### src/rtl/key_event_fifo_if.sv
// Keypad-event FIFO bus: keypad strobe/code and MCU read side in, FIFO status and interrupt out.
interface key_event_fifo_if;
  localparam int unsigned KW = 4;
  localparam int unsigned CW = 5;

  logic          key_int;
  logic [KW-1:0] key_data;
  logic          rd_en;
  logic          ovf_clr;
  logic [KW-1:0] dout;
  logic [CW-1:0] count;
  logic          empty;
  logic          full;
  logic          overflow;
  logic          mcu_int;

  modport master (
    output key_int, key_data, rd_en, ovf_clr,
    input  dout, count, empty, full, overflow, mcu_int
  );

  modport slave (
    input  key_int, key_data, rd_en, ovf_clr,
    output dout, count, empty, full, overflow, mcu_int
  );
endinterface

### src/rtl/key_event_fifo.sv
// Keypad event FIFO with one-push-per-strobe capture and an MCU interrupt pulse per unread entry.
// Optional sticky overflow flag enabled by defining KEY_FIFO_OVF_EN.
module key_event_fifo #(
  parameter int unsigned DEPTH      = 8,
  parameter int unsigned INT_CYCLES = 3
) (
  input logic             clk,
  input logic             rst_n,
  key_event_fifo_if.slave bus
);
  localparam int unsigned AW = $clog2(DEPTH);
  localparam int unsigned KW = 4;
  localparam int unsigned CW = 5;
  localparam int unsigned PW = 4;

  typedef enum logic [1:0] {IDLE, PULSE, HOLD} state_t;

  state_t        state, state_n;
  logic [PW-1:0] pcnt, pcnt_n;
  logic          mcu_int_q;

  logic          key_prev;
  logic [KW-1:0] mem [DEPTH];
  logic [AW-1:0] wr_ptr, rd_ptr, rd_ptr_inc_c;
  logic [CW-1:0] count_q, count_n_c;
  logic [KW-1:0] dout_q, head_n_c;
  logic          empty_q, full_q, overflow_q;

  logic push_c, pop_c, wr_c;

  // Rising edge of the level strobe is the only push request.
  assign push_c       = bus.key_int & ~key_prev;
  assign pop_c        = bus.rd_en & ~empty_q;
  assign wr_c         = push_c & (~full_q | pop_c);
  assign rd_ptr_inc_c = rd_ptr + AW'(1);

  always_comb begin
    count_n_c = count_q;
    case ({wr_c, pop_c})
      2'b10:   count_n_c = count_q + CW'(1);
      2'b01:   count_n_c = count_q - CW'(1);
      default: count_n_c = count_q;
    endcase
  end

  // Next head value so dout can be a plain register (reads 0 when empty).
  always_comb begin
    head_n_c = dout_q;
    if (count_n_c == '0) begin
      head_n_c = '0;
    end else if (pop_c) begin
      head_n_c = (count_q == CW'(1)) ? bus.key_data : mem[rd_ptr_inc_c];
    end else if (empty_q) begin
      head_n_c = bus.key_data;
    end
  end

  always_ff @(posedge clk) begin
    if (rst_n && wr_c) begin
      mem[wr_ptr] <= bus.key_data;
    end
  end

  always_ff @(posedge clk) begin
    if (!rst_n) begin
      key_prev <= 1'b1;
      wr_ptr   <= '0;
      rd_ptr   <= '0;
      count_q  <= '0;
      empty_q  <= 1'b1;
      full_q   <= 1'b0;
      dout_q   <= '0;
    end else begin
      key_prev <= bus.key_int;
      if (wr_c) begin
        wr_ptr <= wr_ptr + AW'(1);
      end
      if (pop_c) begin
        rd_ptr <= rd_ptr_inc_c;
      end
      count_q <= count_n_c;
      empty_q <= (count_n_c == '0);
      full_q  <= (count_n_c == CW'(DEPTH));
      dout_q  <= head_n_c;
    end
  end

`ifdef KEY_FIFO_OVF_EN
  logic ovf_ev_c;
  assign ovf_ev_c = push_c & full_q & ~pop_c;

  // A drop in the same cycle as a clear keeps the flag set.
  always_ff @(posedge clk) begin
    if (!rst_n) begin
      overflow_q <= 1'b0;
    end else if (ovf_ev_c) begin
      overflow_q <= 1'b1;
    end else if (bus.ovf_clr) begin
      overflow_q <= 1'b0;
    end
  end
`else
  logic unused_ovf_clr;
  assign unused_ovf_clr = bus.ovf_clr;

  always_ff @(posedge clk) begin
    overflow_q <= 1'b0;
  end
`endif

  always_ff @(posedge clk) begin
    if (!rst_n) begin
      state     <= IDLE;
      pcnt      <= '0;
      mcu_int_q <= 1'b0;
    end else begin
      state     <= state_n;
      pcnt      <= pcnt_n;
      mcu_int_q <= (state_n == PULSE);
    end
  end

  // Interrupt sequencing: one pulse per visit to IDLE while entries remain.
  always_comb begin
    state_n = state;
    pcnt_n  = pcnt;
    case (state)
      IDLE: begin
        if (!empty_q) begin
          state_n = PULSE;
          pcnt_n  = '0;
        end
      end
      PULSE: begin
        if (bus.rd_en) begin
          state_n = IDLE;
        end else if (pcnt == PW'(INT_CYCLES - 1)) begin
          state_n = HOLD;
        end else begin
          pcnt_n = pcnt + PW'(1);
        end
      end
      HOLD: begin
        if (bus.rd_en || empty_q) begin
          state_n = IDLE;
        end
      end
      default: state_n = IDLE;
    endcase
  end

  assign bus.dout     = dout_q;
  assign bus.count    = count_q;
  assign bus.empty    = empty_q;
  assign bus.full     = full_q;
  assign bus.overflow = overflow_q;
  assign bus.mcu_int  = mcu_int_q;
endmodule
### src/flat_wrapper.sv
// flat-port wrapper written by rule: the top's interface ports become plain ports
module key_event_fifo_flat 
#(
  parameter int unsigned DEPTH      = 8,
  parameter int unsigned INT_CYCLES = 3
)
  (clk, rst_n, bus_key_int, bus_key_data, bus_rd_en, bus_ovf_clr, bus_dout, bus_count, bus_empty, bus_full, bus_overflow, bus_mcu_int);
  key_event_fifo_if bus_i ();
  input logic clk;
  input logic rst_n;
  input wire logic [$bits(bus_i.key_int)-1:0] bus_key_int;
  input wire logic [$bits(bus_i.key_data)-1:0] bus_key_data;
  input wire logic [$bits(bus_i.rd_en)-1:0] bus_rd_en;
  input wire logic [$bits(bus_i.ovf_clr)-1:0] bus_ovf_clr;
  output wire logic [$bits(bus_i.dout)-1:0] bus_dout;
  output wire logic [$bits(bus_i.count)-1:0] bus_count;
  output wire logic [$bits(bus_i.empty)-1:0] bus_empty;
  output wire logic [$bits(bus_i.full)-1:0] bus_full;
  output wire logic [$bits(bus_i.overflow)-1:0] bus_overflow;
  output wire logic [$bits(bus_i.mcu_int)-1:0] bus_mcu_int;
  assign bus_i.key_int = bus_key_int;
  assign bus_i.key_data = bus_key_data;
  assign bus_i.rd_en = bus_rd_en;
  assign bus_i.ovf_clr = bus_ovf_clr;
  assign bus_dout = bus_i.dout;
  assign bus_count = bus_i.count;
  assign bus_empty = bus_i.empty;
  assign bus_full = bus_i.full;
  assign bus_overflow = bus_i.overflow;
  assign bus_mcu_int = bus_i.mcu_int;
  key_event_fifo #(.DEPTH(DEPTH), .INT_CYCLES(INT_CYCLES)) u_core (.clk(clk), .rst_n(rst_n), .bus(bus_i));
endmodule
### config.mk
export PLATFORM = ihp-sg13g2
export DESIGN_NAME = key_event_fifo_flat
export DESIGN_NICKNAME = d
export VERILOG_FILES = /design/src/rtl/key_event_fifo_if.sv /design/src/rtl/key_event_fifo.sv /design/src/flat_wrapper.sv
export SDC_FILE = /design/constraint.sdc
export NUM_CORES = 1
export LEC_CHECK = 0
export BUFFER_PORTS_ARGS = -buffer_cell sg13g2_buf_4
export CAP_MARGIN = 20
export CORE_MARGIN = 35
export CORE_UTILIZATION = 27
export DETAILED_ROUTE_END_ITERATION = 10
export GPL_TIMING_DRIVEN = 1
export PLACE_DENSITY = 0.52
export SLEW_MARGIN = 10
export SYNTH_ARGS = -nofsm -noshare
export SYNTH_HDL_FRONTEND = slang
export SYNTH_SLANG_ARGS = --single-unit
### constraint.sdc
create_clock -name clk -period 1 [get_ports clk]
set_input_delay 0.2 -clock clk [delete_from_list [all_inputs] [get_ports clk]]
set_output_delay 0.2 -clock clk [all_outputs]
set_load 0.01 [all_outputs]
After elaboration in Yosys (flattened, before gate mapping)

Memory sizes are Yosys's and may differ from the RTL's.
Cells that the tools add are included.

Memories kept: 1
Memory bits (writable): 32
Output and inout bits: 13
Bits in registers: 25
ROM bits: 0
Bits in latches: 0

Memory list:

| name       | depth | bits a word | read ports | clocked after memory_dff | write ports | RTL line             | source |
|---|---|---|---|---|---|---|---|
| u_core.mem | 8     | 4           | 1          | 0                        | 1           | key_event_fifo.sv:23 | `logic [KW-1:0] mem [DEPTH];` |

Bitwise operators: 8
Mux-type cells: 15
Shift-type cells: 0
Eq/ne operators: 11
Order comparisons: 0
Reductions and logical operators: 8
Div/mod/pow operators: 0
Multipliers: 0
Add/subtract/negate cells: 5

Operators with widths:

| cell                  | number |
|---|---|
| $mux W4               | 6 |
| $pmux W5 S2           | 1 |
| $mux W2               | 4 |
| $pmux W4 S2           | 1 |
| $add A3 B1 Y3 const B | 2 |
| $eq A2 B1 Y1 const B  | 3 |
| $ne A2 B2 Y1 const B  | 3 |
| $pmux W2 S3           | 1 |
| $add A5 B1 Y5 const B | 1 |
| $eq A5 B1 Y1 const B  | 1 |
| $eq A5 B4 Y1 const B  | 1 |
| $logic_not A5 Y1      | 1 |
| $sub A5 B1 Y5 const B | 1 |
| $add A4 B1 Y4 const B | 1 |
| $eq A2 B2 Y1 const B  | 2 |
| $eq A4 B2 Y1 const B  | 1 |
| $not A1 Y1            | 4 |
| $reduce_and A4 Y1     | 1 |
| $reduce_bool A2 Y1    | 2 |
| $and A1 B1 Y1         | 3 |
| $logic_not A2 Y1      | 1 |
| $mux W1               | 2 |
| $reduce_or A2 Y1      | 1 |
| $logic_and A1 B1 Y1   | 1 |
| other kinds (2)       | 2 |

Depth between registers and ports, before layout

Gate-level depths: netlist (run 1).

Depth in word-level cells: 8
Mapped depth: 6
Gate-level depth less buffers: 5

Least setup slack after synthesis (run 1)

Ideal clock, no wire load.

Path kind: reg2reg
From: reg u_core.empty_q, in the netlist u_core.bus.empty
To: mem u_core.mem[7][0]
Arrival: 1.027 ns
Buffers on the path: 0
Required time: 0.882 ns
Path slack: -0.145 ns
Stages on the path, launching flop included: 6
Cell sequence: dfrbpq_1 nand2b_2 a21oi_2 and3_2 nand3_1 mux2_1

Word-level cells in the longest chain between the ends: 7

Ends and longest elaborated chain:

| element                       | RTL line             | source |
|---|---|---|
| start: declaration            | key_event_fifo.sv:27 | `logic empty_q, full_q, overflow_q;` |
| start signal: assignment      | key_event_fifo.sv:82 | `empty_q <= (count_n_c == '0);` |
| $not A1 Y1                    | key_event_fifo.sv:33 | `assign pop_c = bus.rd_en & ~empty_q;` |
| $and A1 B1 Y1                 | key_event_fifo.sv:33 |  |
| $or A1 B1 Y1                  | key_event_fifo.sv:34 | `assign wr_c = push_c & (~full_q \| pop_c);` |
| $and A1 B1 Y1                 | key_event_fifo.sv:34 |  |
| $logic_and A1 B1 Y1           | key_event_fifo.sv:59 | `if (rst_n && wr_c) begin` |
| $mux W1                       | key_event_fifo.sv:59 |  |
| $mux W1 (not written as such) | key_event_fifo.sv:60 | `mem[wr_ptr] <= bus.key_data;` |
| end: declaration              | key_event_fifo.sv:23 |  |

No other way between the ends.

Worst setup path after layout (run 1)

From: reg u_core.empty_q, in the netlist u_core.bus.empty
To: mem u_core.mem[7][1]

Same word-level chain as after synthesis.

==> summary.md, run 1 <==
| Metric | Value |
|---|---|
| Dpl cell area | 6151 um^2 |
| Switching pwr | 1.190 mW |
| Most common cell after layout, fill and taps aside | tiehi |
| CP bufs+invs | 2 |
| Final Worst Setup Slack | -0.1499 ns |
| Remaining Overflow, GRT | 0 |
| Root buffer cell | buf_4 |
| TritonCTS clock tree | built |
| Worst path max stage delay | 0.21 ns |
| DR vias/cell | 5.279 |
| Post-Syn Area | 5126 um^2 |
| Reg2reg end | u_core.mem[7][1] |
| Pins over their fanout limit | 0 |
| GRT Resource Usage Total | 0.03006 |
| Crit start category | register |
| DRT iter0 DRCs | 83 |
| Fin Clk Skew | 0.005303 ns |
| Critical path endpoint category | register |
| Final Hold Fails | 0 |
| RSZ-0062 raised after global routing | true |
| Post-Syn Instances | 248 |
| Vias in the first global route | 2252 |
| Wire per inst | 23.81 um |
| I/O Pins | 22 |
| HP Class | in -> reg |
| Failing checks | negative setup slack |
| Die X | 207.8 um |
| Total CTS buffers | 9 |
| Pwr/cell area | 863.1 nW/um^2 |
| Worst VDD drop | 15.52 mV |
| Slew Limit Fails | 0 |
| Area share of the largest cell type after synthesis | 0.5352 |
| Largest net degree at the start of global routing | 9 |
| Antenna viol nets, final | 0 |
| Sink Count | 56 |
| Largest cells by area after synthesis | dfrbpq_1 54%, mux2_1 15%, nor2_1 3.3% |
| Vias | 2043 |
| Remaining DRCs | 0 |
| # Taps | 0 |
| Net Sw Frac | 0.2118 |
| Synth Area per Inst | 20.67 um^2 |
| Int Pwr | 4.429 mW |
| CP arrival | 1.27 ns |
| Setup Viol. Count Final | 38 |
| Length in cells of the worst reg-to-reg path | 7 |
| Register area share after synthesis | 0.5352 |
| Clock buffer depth | 2 |
| Max-cap check violation count | 0 |
| Synth warnings | 1 |
| Combinational share of power | 0.220 |
| Status | complete, but fails checks |
| Hold Path Cell Cnt | 2 |
| Slew @ Worst Pin | 0.2044 ns |
| Post-DP HPWL | 7225 um |
| Relative slew slack | 0.9185 |
| Dpl cells | 363 |
| Drt total wl | 9216 um |
| Fmax | 869.6 MHz |
| Drt first pass iters | 4 |
| Setup TNS | -3.219 ns |
| Cell area after layout | 6512 um^2 |
| Worst reg2reg path startpoint | u_core.bus.empty |
| CP required | 1.12 ns |
| Final net count | 391 |
| Hold endpoint | u_core.key_prev |
| Starting Density | 0.2822 |
| Initial antenna violation count | 0 |
| Worst skew pair latency | 0.24 ns |
| Fill cells | 1178 |
| Dpl ws | -0.2430 ns |
| Site row count | 35 |
| Port Buffers | 19 |
| CP Max Fanout | 4 |
| Finished Layout Cells | 387 |
| H-tree depth | 3 |
| Critical path type | reg -> reg |
| Post-synth top area cell | dfrbpq_1 |
| Leakage | 754.3 nW |
| Ant diodes | 0 |
| Min Tclk post-route | 1.150 ns |
| HP Start | bus_key_int |
| Fin crit share | 1.150 |
| Reg power frac | 0.619 |
| DIE AREA | 43170 um^2 |
| Ratio of cells with drive above 1 in the final layout | 0.1886 |
| FF-to-FF setup slack | -0.15 ns |
| #FFs+latches synth | 56 |
| Critical Path, Cell by Cell | nand2b_2 -> buf_1 -> a21oi_2 -> and3_2 -> nand3_1 -> buf_4 -> mux2_1 |
| First-pass GRT wire length | 14640 um |
| Clock share of power | 0.160 |
| Final RePlAce weighted congestion | 0.4724 |
| Area Overhead vs Synth | 27.04% |
| CP delay by family, top | simple AND/OR/NAND/NOR gates |
| Crit path max-delay cell type | dfrbpq_2 |
| Die Ht | 207.8 um |
| Clk slew on worst S/H paths | 0.05 ns |
| Core Area | 18160 um^2 |
| Count of cell types in the netlist | 31 |
| Commonest non-fill, non-tap cells in the layout | 56 x tiehi, 51 x dfrbpq_1, 42 x mux2_1, 42 x buf_1, 36 x buf_4 |
cell type report:
class	count	area, um^2	area share
timing repair buffer	76	816.5	0.1254
tie	57	413.7	0.06353
inverter	6	32.66	0.005015
sequential	56	2752	0.4227
clock buffer	16	181.4	0.02786
multi-input combinational	176	2315	0.3555
power groups by stage:
stage / Combinational, mW / Clock, mW / Sequential [mW]
finish: 1.24 / 0.900 / 3.48
global route: 1.37 / 1.02 / 3.50
CTS: 1.22 / 0.947 / 3.48
detailed placement: 1.15 / 0 / 3.52
global placement: 1.14 / 0 / 3.52
floorplan: 0.654 / 0 / 3.53
metal layers:
layer   share of wire  GRT usage  wire (um)  up-vias
Metal2           0.58    0.07560       5363      886
Metal3           0.41    0.04755       3821       10
Metal1              -          -          -     1147
Metal5              0          0          0        -
Metal4         0.0034          0         31        0
sequential cells by signal, summed over array words and instances (netlist names):
signal              cells
u_core.state            1
u_core.key_prev         1
u_core.rd_ptr           3
u_core.bus.count        5
u_core.bus.mcu_int      1
u_core.mem             32
u_core.bus.empty        1
u_core.wr_ptr           3
u_core.bus.dout         4
u_core.pcnt             4
u_core.bus.full         1
synth_stat cells:
master and number:
a21oi_2 1, nand3b_1 2, nand2b_1 4, a21oi_1 4, nand3_1 6, or3_1 1, a21o_1 2, xnor2_1 7
buf_2 2, a221oi_1 9, xor2_1 7, mux4_1 4, and2_1 9, a22oi_1 7, tielo 1, o21ai_1 4
nand2_1 12, nor3_1 6, dfrbpq_1 56, nand2b_2 2, and3_2 1, nor4_1 6, nor2_1 23, nor4_2 1
mux2_1 42, inv_1 6, nor2b_1 15, or4_1 1, buf_16 1, tiehi 1, buf_1 5
timing repair:
item                                    4_1_cts  5_1_grt
pin swaps                                     8        4
hold buffers                                  0        0
setup buffers                                 5        4
gates resized for setup                      11       14
endpoints found under the setup margin       43       48
cell families (layout without fill, tap and decap cells):
family          count (synthesis)  count (layout)  synth area share
flops                          56              56            0.5352
other cells                     2              57          0.002832
buf+inv                        14              98           0.02584
xor+xnor                       14              14           0.03965
compound gates                 27              27           0.06225
mux                            46              46            0.1784
simple gates                   89              89            0.1558
how the worst max path moves through the flow:
stage | from | to | slack, ns | cells past startpoint
2_1_floorplan | u_core.bus.empty | u_core.mem[7][0] | -0.1 | 5
3_3_place_gp | bus_key_int | u_core.bus.empty | -0.20 | 6
3_5_place_dp | bus_rd_en | u_core.bus.dout[1] | -0.24 | 6
4_1_cts | u_core.bus.empty | u_core.mem[7][1] | -0.08 | 6
5_1_grt | u_core.bus.empty | u_core.mem[7][2] | -0.20 | 7
6_report | u_core.bus.empty | u_core.mem[7][1] | -0.15 | 7
per-stage QoR:
| step | util | power [mW] | hold slack, ns |
|---|---|---|---|
| 2_1_floorplan | - | 4.184 | 0.2733 |
| 3_5_place_dp | 0.3387 | 4.678 | 0.3091 |
| 6_report | 0.3585 | 5.620 | 0.1234 |
| 5_1_grt | 0.3585 | 5.890 | 0.09434 |
| 3_3_place_gp | 0.3387 | 4.665 | 0.3084 |
| 4_1_cts | 0.3532 | 5.653 | 0.1092 |
Note: power is estimated with default switching activity, not from simulation.
==> inputs of run 2 (changes only) <==
- CELL_PAD_IN_SITES_DETAIL_PLACEMENT: not set -> 0
- CELL_PAD_IN_SITES_GLOBAL_PLACEMENT: not set -> 1
- PLACE_DENSITY: 0.52 -> 0.59
==> summary.md, run 2 (synthesis results as in run 1) <==
| Metric | Value |
|---|---|
| Worst VDD drop | 10.64 mV |
| Pins over their fanout limit | 0 |
| Site row count | 35 |
| FF-to-FF setup slack | -0.11 ns |
| I/O Pins | 22 |
| Fmax | 901.3 MHz |
| Most common cell after layout, fill and taps aside | tiehi |
| Capture point of the worst path | u_core.mem[7][3] |
| Final Worst Setup Slack | -0.1096 ns |
| Fin Clk Skew | 0.007842 ns |
| Number of cells on the critical path | 6 |
| Ant diodes | 0 |
| CP bufs+invs | 1 |
| Largest net degree at the start of global routing | 9 |
| Reg power frac | 0.617 |
| Clk slew on worst S/H paths | 0.05 ns |
| CP required | 1.12 ns |
| GRT Resource Usage Total | 0.02943 |
| Largest register by flop count | u_core.mem |
| Wire per inst | 23.46 um |
| Antenna viol nets, final | 0 |
| Reg2reg end | u_core.mem[7][3] |
| Root buffer cell | buf_4 |
| Setup TNS | -1.667 ns |
| Port Buffers | 19 |
| Setup Viol. Count Final | 32 |
| Vias | 2050 |
| Length in cells of the worst reg-to-reg path | 6 |
| Relative slew slack | 0.8892 |
| Switching pwr | 1.195 mW |
| CP delay by family, top | simple AND/OR/NAND/NOR gates |
| Cell area after layout | 6535 um^2 |
| CP arrival | 1.23 ns |
| Core Area | 18160 um^2 |
| CP Max Fanout | 5 |
| Worst skew pair latency | 0.24 ns |
| Status | complete, but fails checks |
| Fin crit share | 1.110 |
| Area Overhead vs Synth | 27.50% |
| CTS Hold Buffers Added | 0 |
| Worst path max stage delay | 0.20 ns |
| Net Sw Frac | 0.2119 |
| Critical path origin | u_core.bus.empty |
| Die Ht | 207.8 um |
| Initial antenna violation count | 0 |
| Clock share of power | 0.161 |
| Sink Count | 56 |
| # Taps | 0 |
| Clock buffer depth | 2 |
| Int Pwr | 4.443 mW |
| Vias in the first global route | 2218 |
| Final net count | 390 |
| TritonCTS clock tree | built |
| First-pass GRT wire length | 14160 um |
| Slew Limit Fails | 0 |
| DR vias/cell | 5.311 |
| Dpl cell area | 6193 um^2 |
| Combinational share of power | 0.222 |
| Commonest non-fill, non-tap cells in the layout | 56 x tiehi, 51 x dfrbpq_1, 42 x mux2_1 |
| Total CTS buffers | 9 |
| Remaining Overflow, GRT | 0 |
| Crit start category | register |
| Min Tclk post-route | 1.110 ns |
| Critical path type | reg -> reg |
| Leakage | 749.1 nW |
| Final Hold Fails | 0 |
| Critical path endpoint category | register |
| Drt first pass iters | 4 |
| Tot Pwr | 5.639 mW |
| DIE AREA | 43170 um^2 |
| RSZ-0062 raised after global routing | true |
| Critical Path, Cell by Cell | nand2b_2 -> a21oi_2 -> and3_2 -> nand3_1 -> buf_4 -> mux2_1 |
| Drt total wl | 9057 um |
| Crit path max-delay cell type | dfrbpq_2 |
| Max FFs per register | 32 |
| Max-cap check violation count | 0 |
| Starting Density | 0.2822 |
| Failing checks | negative setup slack |
| Slew @ Worst Pin | 0.2779 ns |
| HP Class | in -> reg |
| Dpl ws | -0.2488 ns |
| Post-DP HPWL | 7232 um |
| Pwr/cell area | 862.8 nW/um^2 |
| Worst reg2reg path startpoint | u_core.bus.empty |
| DRT iter0 DRCs | 66 |
| Die X | 207.8 um |
| Ratio of cells with drive above 1 in the final layout | 0.1995 |
| Final RePlAce weighted congestion | 0.4666 |
| Remaining DRCs | 0 |
| H-tree depth | 3 |
## run 2: power by group through the flow
stage                     registers [mW]  clock network [mW]  logic, mW
after floorplan                     3.53                   0      0.654
after CTS                           3.47               0.955       1.25
after global placement              3.53                   0       1.19
final                               3.48               0.910       1.25
after global routing                3.50                1.04       1.38
after detailed placement            3.52                   0       1.19
## run 2: repair_timing
action | 4_1_cts | 5_1_grt
setup endpoints to repair | 36 | 49
gates resized for setup | 11 | 19
setup buffers | 4 | 0
endpoints found under the hold margin | 0 | 0
pin swaps | 5 | 4
## run 2: per-stage QoR
step                hold WS [ns]  instances    util
floorplan                 0.2733        303       -
detailed placement        0.3088        367  0.3410
finish                    0.1265        386  0.3598
global placement          0.3078        367  0.3410
global route             0.09996        386  0.3598
CTS                       0.1097        387  0.3556
## run 2: worst min-delay path by stage
stage | start | endpoint | slack, ns | cells past startpoint
floorplan | rst_n | u_core.key_prev | 0.27 | 1
global placement | u_core.mem[4][3] | u_core.mem[4][3] | 0.31 | 1
detailed placement | u_core.mem[6][3] | u_core.mem[6][3] | 0.31 | 1
CTS | bus_key_int | u_core.key_prev | 0.11 | 2
global route | bus_key_int | u_core.key_prev | 0.1 | 2
finish | bus_key_int | u_core.key_prev | 0.13 | 2
## run 2: area by class of cell
type / count / area (um^2)
fill: 1195 / 11630
sequential: 56 / 2752
clock buffer: 16 / 181.4
inverter: 6 / 32.66
multi-input combinational: 176 / 2319
tie: 57 / 413.7
timing repair buffer: 75 / 836.4
## run 2: layer usage
metal   track usage  wire length (um)  part of all wire
Metal2      0.07193              5112              0.56
Metal3      0.04820              3881              0.43
Metal4            0                63            0.0070
Metal5            0                 0                 0
## run 2: worst reg2reg max path, stage by stage (launching register included)
cell and delay (ns):
dfrbpq_2 0.20, nand2b_2 0.14, a21oi_2 0.11, and3_2 0.20
nand3_1 0.10, buf_4 0.11, mux2_1 0.13
==> inputs of run 3 (changes only) <==
- TNS_END_PERCENT: not set -> 1
==> summary.md, run 3 (synthesis results as in run 1) <==
| Metric | Value |
|---|---|
| DIE AREA | 43170 um^2 |
| Sink Count | 56 |
| Pins over their fanout limit | 0 |
| Ratio of cells with drive above 1 in the final layout | 0.1870 |
| Drt first pass iters | 4 |
| Starting Density | 0.2822 |
| Site row count | 35 |
| Total CTS buffers | 9 |
| I/O Pins | 22 |
| HP Class | in -> reg |
| Metal3 wire length | 4021 um |
| Slew Limit Fails | 0 |
| Ant diodes | 0 |
| Max-cap check violation count | 0 |
| Leakage | 754.4 nW |
| RSZ-0062 raised after global routing | true |
| Max FFs per register | 32 |
| Finished Layout Cells | 385 |
| Vias in the first global route | 2175 |
| Critical path type | reg -> reg |
| Final Worst Setup Slack | -0.07005 ns |
| Crit start category | register |
| First-pass GRT wire length | 14310 um |
| Cell area after layout | 6479 um^2 |
| Dpl ws | -0.2312 ns |
| Dpl cells | 366 |
| Metal2 WL | 5056 um |
| # Taps | 0 |
| Die X | 207.8 um |
| Combinational share of power | 0.220 |
| Fmax | 934.5 MHz |
| Pwr/cell area | 870.9 nW/um^2 |
| Failing checks | negative setup slack |
| Most common cell after layout, fill and taps aside | tiehi |
| Die Ht | 207.8 um |
| Reg power frac | 0.616 |
| Area Overhead vs Synth | 26.41% |
| Largest register by flop count | u_core.mem |
| Dpl cell area | 6180 um^2 |
| Initial antenna violation count | 0 |
| Critical path endpoint category | register |
| Largest net degree at the start of global routing | 9 |
| Remaining Overflow, GRT | 0 |
| Net Sw Frac | 0.2153 |
| Vias | 2032 |
| Relative slew slack | 0.8948 |
| DR vias/cell | 5.278 |
| Int Pwr | 4.427 mW |
| Setup TNS | -0.8738 ns |
| Final Hold Fails | 0 |
| GRT Resource Usage Total | 0.02959 |
| CP arrival | 1.19 ns |
| Drt total wl | 9176 um |
| Port Buffers | 19 |
| Worst VDD drop | 20.76 mV |
| Setup Viol. Count Final | 28 |
| Final RePlAce weighted congestion | 0.4715 |
| DRT iter0 DRCs | 87 |
| TritonCTS clock tree | built |
| Wire per inst | 23.83 um |
| Root buffer cell | buf_4 |
| H-tree depth | 3 |
| Fin util | 0.3567 |
| Worst skew pair latency | 0.24 ns |
| Final net count | 389 |
| Antenna viol nets, final | 0 |
| Clock share of power | 0.164 |
| CP Max Fanout | 5 |
| Status | complete, but fails checks |
| Slew @ Worst Pin | 0.2638 ns |
| Core Area | 18160 um^2 |
| WL Metal4 | 98 um |
| Fin Clk Skew | 0.004985 ns |
| Clk slew on worst S/H paths | 0.06 ns |
| CP required | 1.12 ns |
| CTS Hold Buffers Added | 0 |
| Switching pwr | 1.215 mW |
| Min Tclk post-route | 1.070 ns |
| Post-DP HPWL | 7229 um |
| Fin crit share | 1.070 |
| Clock buffer depth | 2 |
| Commonest non-fill, non-tap cells in the layout | 56 x tiehi, 50 x dfrbpq_1, 42 x mux2_1 |
| Remaining DRCs | 0 |
run 3: changes by cell type in the layout (fill, tap and decap cells not counted), moves of 2 or more:
cell     delta
buf_8       -3
nand2_1     +3
buf_4       +2
nand2_2     -3
run 3: final timing paths:
check                                 startpoint          endpoint  slack, ns  depth (start not counted)
worst max-delay path             u_core.key_prev  u_core.bus.empty      -0.07                          5
worst min-delay path                 bus_key_int   u_core.key_prev       0.12                          2
worst max register to register   u_core.key_prev  u_core.bus.empty      -0.07                          5
worst min register to register  u_core.mem[3][1]  u_core.mem[3][1]       0.32                          1
run 3: critical path, stage by stage (launching register included):
cell	delay, ns
dfrbpq_2	0.20
nand2b_2	0.13
nor4_2	0.20
buf_2	0.15
and2_1	0.16
a21o_1	0.12
run 3: power groups by stage:
| stage | Clock [mW] | Sequential [mW] | Combinational, mW |
|---|---|---|---|
| 4_1_cts | 0.967 | 3.48 | 1.23 |
| 5_1_grt | 1.05 | 3.49 | 1.37 |
| 2_1_floorplan | 0 | 3.53 | 0.645 |
| 3_3_place_gp | 0 | 3.52 | 1.19 |
| 6_report | 0.926 | 3.47 | 1.24 |
| 3_5_place_dp | 0 | 3.52 | 1.19 |
run 3: final cells by class:
cell class	count	area, um^2
multi-input cells	176	2301
repair buffers	74	796.5
flip-flops and latches	56	2754
fillers	1172	11680
tie cells	57	413.7
inverters	6	32.66
clock buffers	16	181.4
run 3: per-stage QoR:
step	total power [mW]	hold WS, ns
global route	5.905	0.09212
CTS	5.671	0.1078
global placement	4.708	0.3087
detailed placement	4.710	0.3086
finish	5.643	0.1247
floorplan	4.173	0.2733
run 3: repair_timing:
action	CTS	global route
setup buffers	3	0
gates resized for setup	11	12
setup endpoints to repair	40	49
pin swaps	6	7
run 3: layer usage:
metal / vias to the layer above / track usage / share of wire
Metal4: 0 / 0 / 0.011
Metal2: 871 / 0.07173 / 0.55
Metal3: 20 / 0.04892 / 0.44
Metal5: - / 0 / 0
Metal1: 1141 / - / -
